<file path="src/rtl/rename_recovery_sequencer_pkg.sv">
// Shared types for the rename recovery sequencer: journal entry payload,
// sequencer state encoding and the physical register address type.
package rename_recovery_sequencer_pkg;

    localparam int unsigned ARCH_W = 5;
    localparam int unsigned PHYS_W = 6;

    typedef logic [PHYS_W-1:0] phys_addr_t;

    // One in-flight rename: which file, which rd, new mapping, replaced mapping.
    typedef struct packed {
        logic              is_fp;
        logic [ARCH_W-1:0] rd;
        phys_addr_t        phys;
        phys_addr_t        prev_phys;
    } rename_journal_entry_t;

    typedef enum logic [1:0] {
        INIT_GP,
        INIT_FP,
        IDLE,
        ROLLBACK
    } rename_seq_state_t;

endpackage

</file>
<file path="src/rtl/rename_recovery_sequencer_journal.sv">
// Circular journal of in-flight renames.
// Ports: push/push_entry append at the tail; pop_head removes the oldest
// entry (retire); pop_tail removes the youngest entry (rollback).
// head_is_fp/head_prev_phys and tail_entry are combinational reads of the
// oldest and youngest entries; count/full/empty reflect current occupancy.
// pop_tail must not be asserted together with push or pop_head.
module rename_journal
    import rename_recovery_sequencer_pkg::*;
#(
    parameter int unsigned DEPTH = 32,
    localparam int unsigned PTR_W = $clog2(DEPTH),
    localparam int unsigned CNT_W = $clog2(DEPTH) + 1
) (
    input  logic                  clk,
    input  logic                  rst,
    input  logic                  push,
    input  rename_journal_entry_t push_entry,
    input  logic                  pop_head,
    input  logic                  pop_tail,
    output logic                  head_is_fp,
    output phys_addr_t            head_prev_phys,
    output rename_journal_entry_t tail_entry,
    output logic [CNT_W-1:0]      count,
    output logic                  full,
    output logic                  empty
);

    rename_journal_entry_t mem_q [DEPTH];
    logic [PTR_W-1:0] head_q, head_d;
    logic [PTR_W-1:0] tail_q, tail_d;
    logic [CNT_W-1:0] count_q, count_d;
    rename_journal_entry_t head_entry;

    // Pointer and occupancy update; pointers wrap naturally at DEPTH.
    always_comb begin
        head_d  = head_q;
        tail_d  = tail_q;
        count_d = count_q;
        if (pop_tail) begin
            tail_d  = tail_q - PTR_W'(1);
            count_d = count_q - CNT_W'(1);
        end else begin
            if (push) tail_d = tail_q + PTR_W'(1);
            if (pop_head) head_d = head_q + PTR_W'(1);
            if (push && !pop_head) begin
                count_d = count_q + CNT_W'(1);
            end else if (!push && pop_head) begin
                count_d = count_q - CNT_W'(1);
            end
        end
    end

    always_ff @(posedge clk) begin
        if (!rst) begin
            head_q  <= '0;
            tail_q  <= '0;
            count_q <= '0;
        end else begin
            head_q  <= head_d;
            tail_q  <= tail_d;
            count_q <= count_d;
        end
    end

    // Entry storage needs no reset; occupancy is tracked by the pointers.
    always_ff @(posedge clk) begin
        if (push) mem_q[tail_q] <= push_entry;
    end

    assign head_entry     = mem_q[head_q];
    assign head_is_fp     = head_entry.is_fp;
    assign head_prev_phys = head_entry.prev_phys;
    assign tail_entry     = mem_q[tail_q - PTR_W'(1)];
    assign count          = count_q;
    assign full           = (count_q == CNT_W'(DEPTH));
    assign empty          = (count_q == '0);

endmodule

</file>
<file path="src/rtl/rename_recovery_sequencer.sv">
// Control sequencer for the register renamer: post-reset spec-table/free-list
// init, retire-time freeing of the replaced physical register, and flush-time
// rollback walking the rename journal youngest-to-oldest.
// Ports: clk, rst (sync, active-low); rename_* push a journal entry;
// retire_valid commits the oldest entry; flush discards uncommitted entries.
// tbl_* drive the spec-table write port, free_* the GP/FP free-list push
// port; stall, init_done, journal_full are status. All outputs registered.
// Optional macro RENAME_RECOVERY_PERF_EN adds rollback_cycles and
// flush_count saturating performance counters.
module rename_recovery_sequencer
    import rename_recovery_sequencer_pkg::*;
#(
    parameter int unsigned DEPTH      = 32,
    parameter int unsigned INCLUDE_FP = 1,
    parameter int unsigned ARCH_REGS  = 32
) (
    input  logic        clk,
    input  logic        rst,
    input  logic        rename_valid,
    input  logic        rename_is_fp,
    input  logic [4:0]  rename_rd,
    input  logic [5:0]  rename_phys,
    input  logic [5:0]  rename_prev_phys,
    input  logic        retire_valid,
    input  logic        flush,
    output logic        tbl_we,
    output logic        tbl_is_fp,
    output logic [4:0]  tbl_waddr,
    output logic [5:0]  tbl_wdata,
    output logic        free_push,
    output logic        free_is_fp,
    output logic [5:0]  free_data,
    output logic        stall,
    output logic        init_done,
`ifdef RENAME_RECOVERY_PERF_EN
    output logic        journal_full,
    output logic [31:0] rollback_cycles,
    output logic [15:0] flush_count
`else
    output logic        journal_full
`endif
);

    localparam int unsigned CNT_W = $clog2(DEPTH) + 1;
    localparam logic [ARCH_W-1:0] IDX_LAST = ARCH_W'(ARCH_REGS - 1);

    rename_seq_state_t state_q, state_d;
    logic [ARCH_W-1:0] idx_q, idx_d;
    logic              tbl_we_q, tbl_we_d;
    logic              tbl_is_fp_q, tbl_is_fp_d;
    logic [ARCH_W-1:0] tbl_waddr_q, tbl_waddr_d;
    phys_addr_t        tbl_wdata_q, tbl_wdata_d;
    logic              free_push_q, free_push_d;
    logic              free_is_fp_q, free_is_fp_d;
    phys_addr_t        free_data_q, free_data_d;
    logic              stall_q, stall_d;
    logic              init_done_q, init_done_d;
    logic              journal_full_q, journal_full_d;

    logic                  j_push, j_pop_head, j_pop_tail, retire_ok;
    rename_journal_entry_t push_entry, tail_entry;
    logic                  head_is_fp;
    phys_addr_t            head_prev_phys;
    logic [CNT_W-1:0]      j_count;
    logic                  j_full, j_empty;

    assign push_entry = '{is_fp: rename_is_fp, rd: rename_rd,
                          phys: rename_phys, prev_phys: rename_prev_phys};

    rename_journal #(.DEPTH(DEPTH)) u_journal (
        .clk            (clk),
        .rst            (rst),
        .push           (j_push),
        .push_entry     (push_entry),
        .pop_head       (j_pop_head),
        .pop_tail       (j_pop_tail),
        .head_is_fp     (head_is_fp),
        .head_prev_phys (head_prev_phys),
        .tail_entry     (tail_entry),
        .count          (j_count),
        .full           (j_full),
        .empty          (j_empty)
    );

    // Next-state, journal control and next-output logic.
    always_comb begin
        state_d        = state_q;
        idx_d          = idx_q;
        tbl_we_d       = 1'b0;
        tbl_is_fp_d    = 1'b0;
        tbl_waddr_d    = '0;
        tbl_wdata_d    = '0;
        free_push_d    = 1'b0;
        free_is_fp_d   = 1'b0;
        free_data_d    = '0;
        stall_d        = stall_q;
        init_done_d    = init_done_q;
        journal_full_d = j_full;
        j_push         = 1'b0;
        j_pop_head     = 1'b0;
        j_pop_tail     = 1'b0;
        retire_ok      = 1'b0;

        unique case (state_q)
            INIT_GP, INIT_FP: begin
                // Identity map arch reg idx, and hand the upper half to the free list.
                tbl_we_d     = 1'b1;
                tbl_is_fp_d  = (state_q == INIT_FP);
                tbl_waddr_d  = idx_q;
                tbl_wdata_d  = PHYS_W'(idx_q);
                free_push_d  = 1'b1;
                free_is_fp_d = (state_q == INIT_FP);
                free_data_d  = PHYS_W'(ARCH_REGS) + PHYS_W'(idx_q);
                stall_d      = 1'b1;
                if (idx_q == IDX_LAST) begin
                    idx_d   = '0;
                    state_d = (state_q == INIT_GP && INCLUDE_FP != 0) ? INIT_FP : IDLE;
                end else begin
                    idx_d = idx_q + ARCH_W'(1);
                end
            end
            IDLE: begin
                init_done_d = 1'b1;
                stall_d     = 1'b0;
                retire_ok   = retire_valid && !j_empty;
                j_pop_head  = retire_ok;
                if (retire_ok) begin
                    free_push_d  = 1'b1;
                    free_is_fp_d = head_is_fp;
                    free_data_d  = head_prev_phys;
                end
                // A full journal only accepts a rename when a retire frees a slot.
                j_push = rename_valid && !flush && (!j_full || retire_ok);
                if (flush) begin
                    stall_d = 1'b1;
                    state_d = ROLLBACK;
                end
            end
            ROLLBACK: begin
                init_done_d = 1'b1;
                stall_d     = 1'b1;
                if (!j_empty) begin
                    j_pop_tail   = 1'b1;
                    tbl_we_d     = 1'b1;
                    tbl_is_fp_d  = tail_entry.is_fp;
                    tbl_waddr_d  = tail_entry.rd;
                    tbl_wdata_d  = tail_entry.prev_phys;
                    free_push_d  = 1'b1;
                    free_is_fp_d = tail_entry.is_fp;
                    free_data_d  = tail_entry.phys;
                end
                if (j_count <= CNT_W'(1)) state_d = IDLE;
            end
            default: state_d = INIT_GP;
        endcase
    end

    always_ff @(posedge clk) begin
        if (!rst) begin
            state_q        <= INIT_GP;
            idx_q          <= '0;
            tbl_we_q       <= 1'b0;
            tbl_is_fp_q    <= 1'b0;
            tbl_waddr_q    <= '0;
            tbl_wdata_q    <= '0;
            free_push_q    <= 1'b0;
            free_is_fp_q   <= 1'b0;
            free_data_q    <= '0;
            stall_q        <= 1'b1;
            init_done_q    <= 1'b0;
            journal_full_q <= 1'b0;
        end else begin
            state_q        <= state_d;
            idx_q          <= idx_d;
            tbl_we_q       <= tbl_we_d;
            tbl_is_fp_q    <= tbl_is_fp_d;
            tbl_waddr_q    <= tbl_waddr_d;
            tbl_wdata_q    <= tbl_wdata_d;
            free_push_q    <= free_push_d;
            free_is_fp_q   <= free_is_fp_d;
            free_data_q    <= free_data_d;
            stall_q        <= stall_d;
            init_done_q    <= init_done_d;
            journal_full_q <= journal_full_d;
        end
    end

    assign tbl_we       = tbl_we_q;
    assign tbl_is_fp    = tbl_is_fp_q;
    assign tbl_waddr    = tbl_waddr_q;
    assign tbl_wdata    = tbl_wdata_q;
    assign free_push    = free_push_q;
    assign free_is_fp   = free_is_fp_q;
    assign free_data    = free_data_q;
    assign stall        = stall_q;
    assign init_done    = init_done_q;
    assign journal_full = journal_full_q;

`ifdef RENAME_RECOVERY_PERF_EN
    logic [31:0] rollback_cycles_q, rollback_cycles_d;
    logic [15:0] flush_count_q, flush_count_d;

    // Saturating counters: cycles spent rolling back, and flushes that started one.
    always_comb begin
        rollback_cycles_d = rollback_cycles_q;
        flush_count_d     = flush_count_q;
        if (state_q == ROLLBACK && rollback_cycles_q != '1) begin
            rollback_cycles_d = rollback_cycles_q + 32'(1);
        end
        if (state_q == IDLE && flush && flush_count_q != '1) begin
            flush_count_d = flush_count_q + 16'(1);
        end
    end

    always_ff @(posedge clk) begin
        if (!rst) begin
            rollback_cycles_q <= '0;
            flush_count_q     <= '0;
        end else begin
            rollback_cycles_q <= rollback_cycles_d;
            flush_count_q     <= flush_count_d;
        end
    end

    assign rollback_cycles = rollback_cycles_q;
    assign flush_count     = flush_count_q;
`endif

`ifndef SYNTHESIS
    // Decode and retire must be quiet while the journal is being unwound.
    always @(posedge clk) begin
        if (rst && state_q == ROLLBACK) begin
            assert (!retire_valid) else $error("retire_valid asserted during rollback");
            assert (!rename_valid) else $error("rename_valid asserted during rollback");
        end
    end
`endif

endmodule

</file>
<file path="config.mk">
export PLATFORM = asap7
export DESIGN_NAME = rename_recovery_sequencer
export DESIGN_NICKNAME = d
export VERILOG_FILES = /design/src/rtl/rename_recovery_sequencer_pkg.sv /design/src/rtl/rename_recovery_sequencer_journal.sv /design/src/rtl/rename_recovery_sequencer.sv
export SDC_FILE = /design/constraint.sdc
export NUM_CORES = 1
export LEC_CHECK = 0
export ABC_CLOCK_PERIOD_IN_PS = 250
export BUFFER_PORTS_ARGS = -buffer_cell BUFx2_ASAP7_75t_R
export CAP_MARGIN = 20
export CELL_PAD_IN_SITES_DETAIL_PLACEMENT = 0
export CELL_PAD_IN_SITES_GLOBAL_PLACEMENT = 1
export CORE_MARGIN = 1
export CORE_UTILIZATION = 47
export CORNER = BC
export CTS_BUF_LIST = BUFx4_ASAP7_75t_R
export CTS_CLUSTER_SIZE = 24
export DETAILED_ROUTE_END_ITERATION = 16
export GPL_ROUTABILITY_DRIVEN = 0
export PLACE_DENSITY_LB_ADDON = 0.25
export SLEW_MARGIN = 0
export SYNTH_ARGS = -nofsm -noshare
export SYNTH_HDL_FRONTEND = slang
export SYNTH_SLANG_ARGS = --single-unit
</file>
<file path="constraint.sdc">
# times in ps, capacitances in fF
create_clock -name clk -period 250 [get_ports clk]
set_clock_uncertainty 5 [all_clocks]
set_input_delay 12.5 -clock clk [delete_from_list [all_inputs] [get_ports clk]]
set_output_delay 12.5 -clock clk [all_outputs]
set_load 1 [all_outputs]
</file>
After elaboration in Yosys (flattened, before gate mapping) --
Memories as Yosys holds them, arrays and structs flattened. A register that Yosys moved wholly into a read port is not among the register bits. Cells that the tools add are included.
Storage, ports and cells: input bits 23, memories kept 1, output and inout bits 24, memory bits (writable) 576, word-level logic and storage cells 88, bits in registers 47
Operators by class: equal/unequal tests 8, add/sub/neg operators 7, reduce and logical (&&, ||, !) cells 20, bitwise gates (word level) 1, mux-type cells 35, order comparisons 1
Memories:
- u_journal.mem_q | depth 32, bits a word 18, read ports 2, clocked after Yosys merged registers in 1, wr ports 1, line rename_recovery_sequencer_journal.sv:28 | rename_journal_entry_t mem_q [DEPTH];
Operators by type and width (count):
- 2-to-1 mux 6 bit | 6
- 2-to-1 mux 5 bit | 6
- case mux 6 bit (3 select lines) | 1
- adder 5 x 1 -> 5 bit, second input constant | 3
- case mux 6 bit (2 select lines) | 1
- 2-to-1 mux 1 bit | 10
- case mux 5 bit (2 select lines) | 1
- 2-to-1 mux 2 bit | 4
- adder 6 x 1 -> 6 bit, second input constant | 1
- adder 6 x 5 -> 6 bit, first input constant | 1
- == test 6 bit, second input constant | 1
- less-or-equal comparator 6 x 1 -> 1 bit, second input constant | 1
- logical NOT 6 bit | 1
- inequality test 2 bit, second input constant | 3
- case mux 1 bit (2 select lines) | 3
- case mux 1 bit (3 select lines) | 2
- case mux 2 bit (3 select lines) | 1
- subtractor 6 x 1 -> 6 bit, second input constant | 1
- == test 5 bit, second input constant | 1
- logical AND 1 bit | 5
- logical NOT 1 bit | 5
- subtractor 5 x 1 -> 5 bit, second input constant | 1
- == test 2 bit, second input constant | 2
- OR reduction 2 bit | 2
- 9 further kinds | 9

Logic depth before layout (Yosys ltp) --
depth after elaboration 11, mapped depth 11

Modules after synthesis --
From an unflattened synthesis, not the netlist that was laid out.
Unflattened totals: cell total of the unflattened synthesis 3570, area, all modules 454.532 um^2
By module, submodules not included:
- rename_journal | cells an instance 3425, times used 1, area each 436.044 um^2
- rename_recovery_sequencer | cells an instance 145, times used 1, area each 18.487 um^2

Least setup slack after synthesis --
Ideal clock, no wire load.
kind flip-flop to flip-flop, from register u_journal.count_q[0], in the netlist u_journal.count[0], to memory u_journal.mem_q[31][15] in the netlist's numbering, data arrival time 251.2 ps, period minus slack after synthesis 271.2 ps, setup slack -21.2 ps, path buffers 3, stages on the path, launching flop included 11, setup time 15.1 ps, path through DFFHQNx1 > AND5x2 > AND3x1 > OR2x2 > BUFx6f > OR3x2 > OR4x1 > BUFx6f > BUFx6f > NAND2x1 > OA21x2
On the way: longest elaborated chain between the ends 8
RTL lines:
- from (decl) | line rename_recovery_sequencer_journal.sv:31 | logic [CNT_W-1:0] count_q, count_d;
- from (signal assigned) | line rename_recovery_sequencer_journal.sv:61 | count_q <= count_d;
- logical NOT 6 bit | line rename_recovery_sequencer_journal.sv:76 | assign empty = (count_q == '0);
- logical NOT 1 bit
- logical AND 1 bit | line rename_recovery_sequencer.sv:125 | retire_ok = retire_valid && !j_empty;
- logical OR 1 bit (*) | line rename_recovery_sequencer.sv:133 | j_push = rename_valid && !flush && (!j_full || retire_ok);
- logical AND 1 bit (*) | line rename_recovery_sequencer.sv:133
- 2-to-1 mux 1 bit (*) | line rename_recovery_sequencer.sv:104 | unique case (state_q)
- 2-to-1 mux 1 bit (*) | line rename_recovery_sequencer_journal.sv:67 | if (push) mem_q[tail_q] <= push_entry;
- 2-to-1 mux 1 bit (not written as such) (*) | line rename_recovery_sequencer_journal.sv:67
- to (decl) | line rename_recovery_sequencer_journal.sv:28
Every way passes the cells marked *; elsewhere a longest branch is shown, timed or not.

Worst setup path after layout --
from register u_journal.tail_q[1], to register free_data_q[2], in the netlist free_data[2]
On the way: longest elaborated chain between the ends 4
RTL lines:
- from (decl) | line rename_recovery_sequencer_journal.sv:30 | logic [PTR_W-1:0] tail_q, tail_d;
- from (signal assigned) | line rename_recovery_sequencer_journal.sv:60 | tail_q <= tail_d;
- subtractor 5 x 1 -> 5 bit | line rename_recovery_sequencer_journal.sv:73 | assign tail_entry = mem_q[tail_q - PTR_W'(1)];
- memory read (32 x 18 bit)
- 2-to-1 mux 6 bit | line rename_recovery_sequencer.sv:142 | if (!j_empty) begin
- case mux 6 bit (3 select lines) | line rename_recovery_sequencer.sv:104
- to (signal assigned) | line rename_recovery_sequencer.sv:181 | free_data_q <= free_data_d;
- to (decl) | line rename_recovery_sequencer.sv:55 | phys_addr_t free_data_q, free_data_d;
No other way between the ends. A chain may end at the register's enable or synchronous reset.

==> impl_metrics.ini <==
[cells_and_area]
antenna_cells = 0
n_fill_cell = 5231
drive_gt1_share_pct = 40.9
fin_area_um2 = 537
area.growth.synth_to_final_pct = 15.5
fin_nets = 4100

[placement]
port_buffers = 46
place_ws_ps = -27.4
post-dp-hpwl_um = 7490
dpl_cell_area_um2 = 483

[worst_setup_path]
crit_arrival_ps = 353
setup.worst_path.start = u_journal.tail_q[1]$_SDFFE_PN0P_
critPathKind = reg2reg
regToRegStartpoint = u_journal.tail_q[1]$_SDFFE_PN0P_
rrSetupSlack_ps = -24
reg2reg_to = free_data[2]$_SDFF_PN0_
crit_end = free_data[2]$_SDFF_PN0_
end_kind = register
cp-start-kind = register
reg2reg_depth = 10
cp.required_ps = 329
critPathMaxFanout = 19

[synthesis]
synthTopCellsByArea = DFFHQNx1, NAND2x1, OA211x2
synth_largest_area_cell = DFFHQNx1
yosysSeqAreaShare_pct = 39.4
synth_fp_nets = 3858
yosysTopAreaCellShare_pct = 39.4
ys.flop_type = DFFHQNx1
yosysWarnings = 1
async_flop_share_pct = 0
syn_area_per_cell_um2 = 0.121
synthCells = 3835
synth_seq_cells = 628
synth_area_um2 = 465
ys_types = 37

[worst_hold_path]
holdCritPathClass = in2reg

[timing]
worst_pin_slew_ps = 125
worst_slack_ps = -23.7
fin_crit_ps = 274
clock.fmax_mhz = 3650
setup_viol = 334
hold_viol = 0
worst_slew_margin_rel_pct = 61.0
finalMaxSlewViolations = 0
min_period_over_period_pct = 109
rsz0062_at_grt = yes

[cts]
tritoncts = built
h-tree-depth = 3
clockBufferDepth = 3
cts.clk_slew.worst_paths_ps = 14
cts.sinks = 628
cts_inserted_buffers = 110
clkLatencyLatePin_ps = 87
root_buffer = BUFx4

[route]
initialDrtViolationCount = 811
wl_per_cell_um = 2.80
ant_nets = 0
viasPerCell = 7.81
num_vias = 34795
route.detailed.drc = 0
first_pass_iters = 4
wl_um = 12500

[power_and_ir_drop]
p_switching_uw = 1780
combPwrFrac_pct = 6.2
p_per_area_nw_per_um2 = 14100
intPower_uw = 5790
ir_drop_uv = 4530
p_seq_share_pct = 52.7
netSwitchingFraction_pct = 23.5
pwr-share-clk_pct = 41.1
leakage_uw = 0.440

[status]
status = finished with violations
violations = negative setup slack

[floorplanning]
design.core.area_um2 = 983
die_w_um = 33.4
dieHeight_um = 33.4
rows = 116
pin_count = 47
die_area_um2 = 1120
start_util_pct = 47.3

[job]
maxCapViolCount = 0

[global_routing]
grt_max_degree = 51
grt_pass1_vias = 29011
grt-ovfl-total = 0
grt_pass1_wl_um = 16900
grt_use_total_pct = 12.1
-- routing by layer --
layer  routed length [um]  up-vias  track usage, %
M2                   4960    19394            29.9
M3                   6020     1940            24.6
M4                   1290      212            2.55
M1                      -    13247               -
M7                      0        -               0
M6                      2        0               0
M5                    201        2            1.96
-- worst max-delay path, cell delays in order, from the launching register on --
cell      delay, ps
DFFHQNx3         50
BUFx6f           19
BUFx12f          16
BUFx3            18
BUFx16f          18
OA211x2          25
OR3x1            21
AND3x1           14
OA21x2           18
OR3x1            29
AO22x1           24
-- synth_stat cells (3+ instances only) --
cell type and instances:
OA33x2 4, AO22x1 5, BUFx6f 8, XNOR2x2 18
DFFHQNx1 628, BUFx3 36, OA21x2 334, OR4x1 13
BUFx2 298, AND3x1 84, OAI21x1 4, OR2x2 7
AO21x1 338, AOI21x1 3, OR3x1 211, NAND2x1 689
NOR2x1 302, AND2x2 52, AND4x1 18, BUFx4f 6
INVx1 360, OA211x2 396
-- worst min path at each step --
stage                              startpoint                          endpoint  slack, ps  cells after the start
final                            rename_rd[0]  u_journal.mem_q[6][12]$_DFFE_PP_          6                      5
after global routing             rename_rd[2]  u_journal.mem_q[4][14]$_DFFE_PP_        0.6                      5
after CTS                 rename_prev_phys[1]   u_journal.mem_q[1][1]$_DFFE_PP_       0.06                      5
after detailed placement                flush                  stall$_SDFF_PN1_         30                      2
after global placement                  flush                  stall$_SDFF_PN1_         30                      2
after floorplan                  rename_is_fp  u_journal.mem_q[0][17]$_DFFE_PP_         11                      1
-- layout by cell type (no fill, tap or decap), types with 46 or more instances in the layout --
| cell type | n |
|---|---|
| INVx1 | 359 |
| BUFx12f | 50 |
| OR3x1 | 207 |
| DFFHQNx1 | 622 |
| NAND2x1 | 536 |
| BUFx4 | 183 |
| AND2x2 | 46 |
| AO21x1 | 338 |
| NAND2x2 | 153 |
| NOR2x1 | 272 |
| BUFx2 | 124 |
| OA21x2 | 334 |
| OA211x2 | 396 |
| BUFx6f | 134 |
| AND3x1 | 83 |
| BUFx3 | 139 |
-- metrics by stage --
step	setup TNS, ps	total power, uW	hold slack (ps)	utilization [%]	std cells
after floorplan	-995	4490	11.1	-	3835
after global placement	-749	4540	30.3	49.1	4071
after detailed placement	-1079	4540	30.1	49.1	4071
after CTS	-203	7560	0.0605	51.9	4353
after global routing	-3573	7750	0.632	54.6	4453
final	-2327	7580	6.16	54.6	4453
-- logic make-up after synthesis --
group	share of synthesized area, %
flip-flops	39.4
AND/OR/NAND/NOR	26.3
XOR/XNOR	0.656
buffers and inverters	9.28
AO/OA/AOI/OAI	24.3
-- power groups by stage --
| stage | clock, uW | sequential, uW | combinational [uW] |
|---|---|---|---|
| floorplan | 0 | 4100 | 387 |
| CTS | 3120 | 3980 | 457 |
| finish | 3120 | 3990 | 467 |
| global placement | 0 | 4110 | 430 |
| global route | 3270 | 4000 | 488 |
| detailed placement | 0 | 4110 | 432 |
-- sequential cells by signal (all words and copies together) (netlist names), named ones only --
register / flops
state_q: 2
u_journal.head_q: 5
tbl_wdata: 6
free_push: 1
u_journal.count: 6
idx_q: 5
free_data: 6
journal_full: 1
tbl_is_fp: 1
u_journal.tail_q: 5
free_is_fp: 1
stall: 1
u_journal.mem_q: 576
init_done: 1
tbl_waddr: 5
tbl_we: 1
-- timing repair --
item,in CTS,in global routing
hold buffers,76,2
pin swaps,6,41
gates cloned,2,52
gates resized for setup,24,320
setup buffers,8,50
setup endpoints to repair,291,261
endpoints found under the hold margin,625,7
-- cell type report --
class | instances | area [um^2] | share of cell area (%)
tap | 291 | 8.49 | 1.58
sequential | 628 | 183 | 34.1
clock buffer | 171 | 17.5 | 3.25
clock inverter | 26 | 1.53 | 0.285
multi-input combinational | 2496 | 250 | 46.6
timing repair buffer | 480 | 59.9 | 11.2
inverter | 361 | 15.9 | 2.96
No activity file was read; power rests on OpenSTA's default activity.
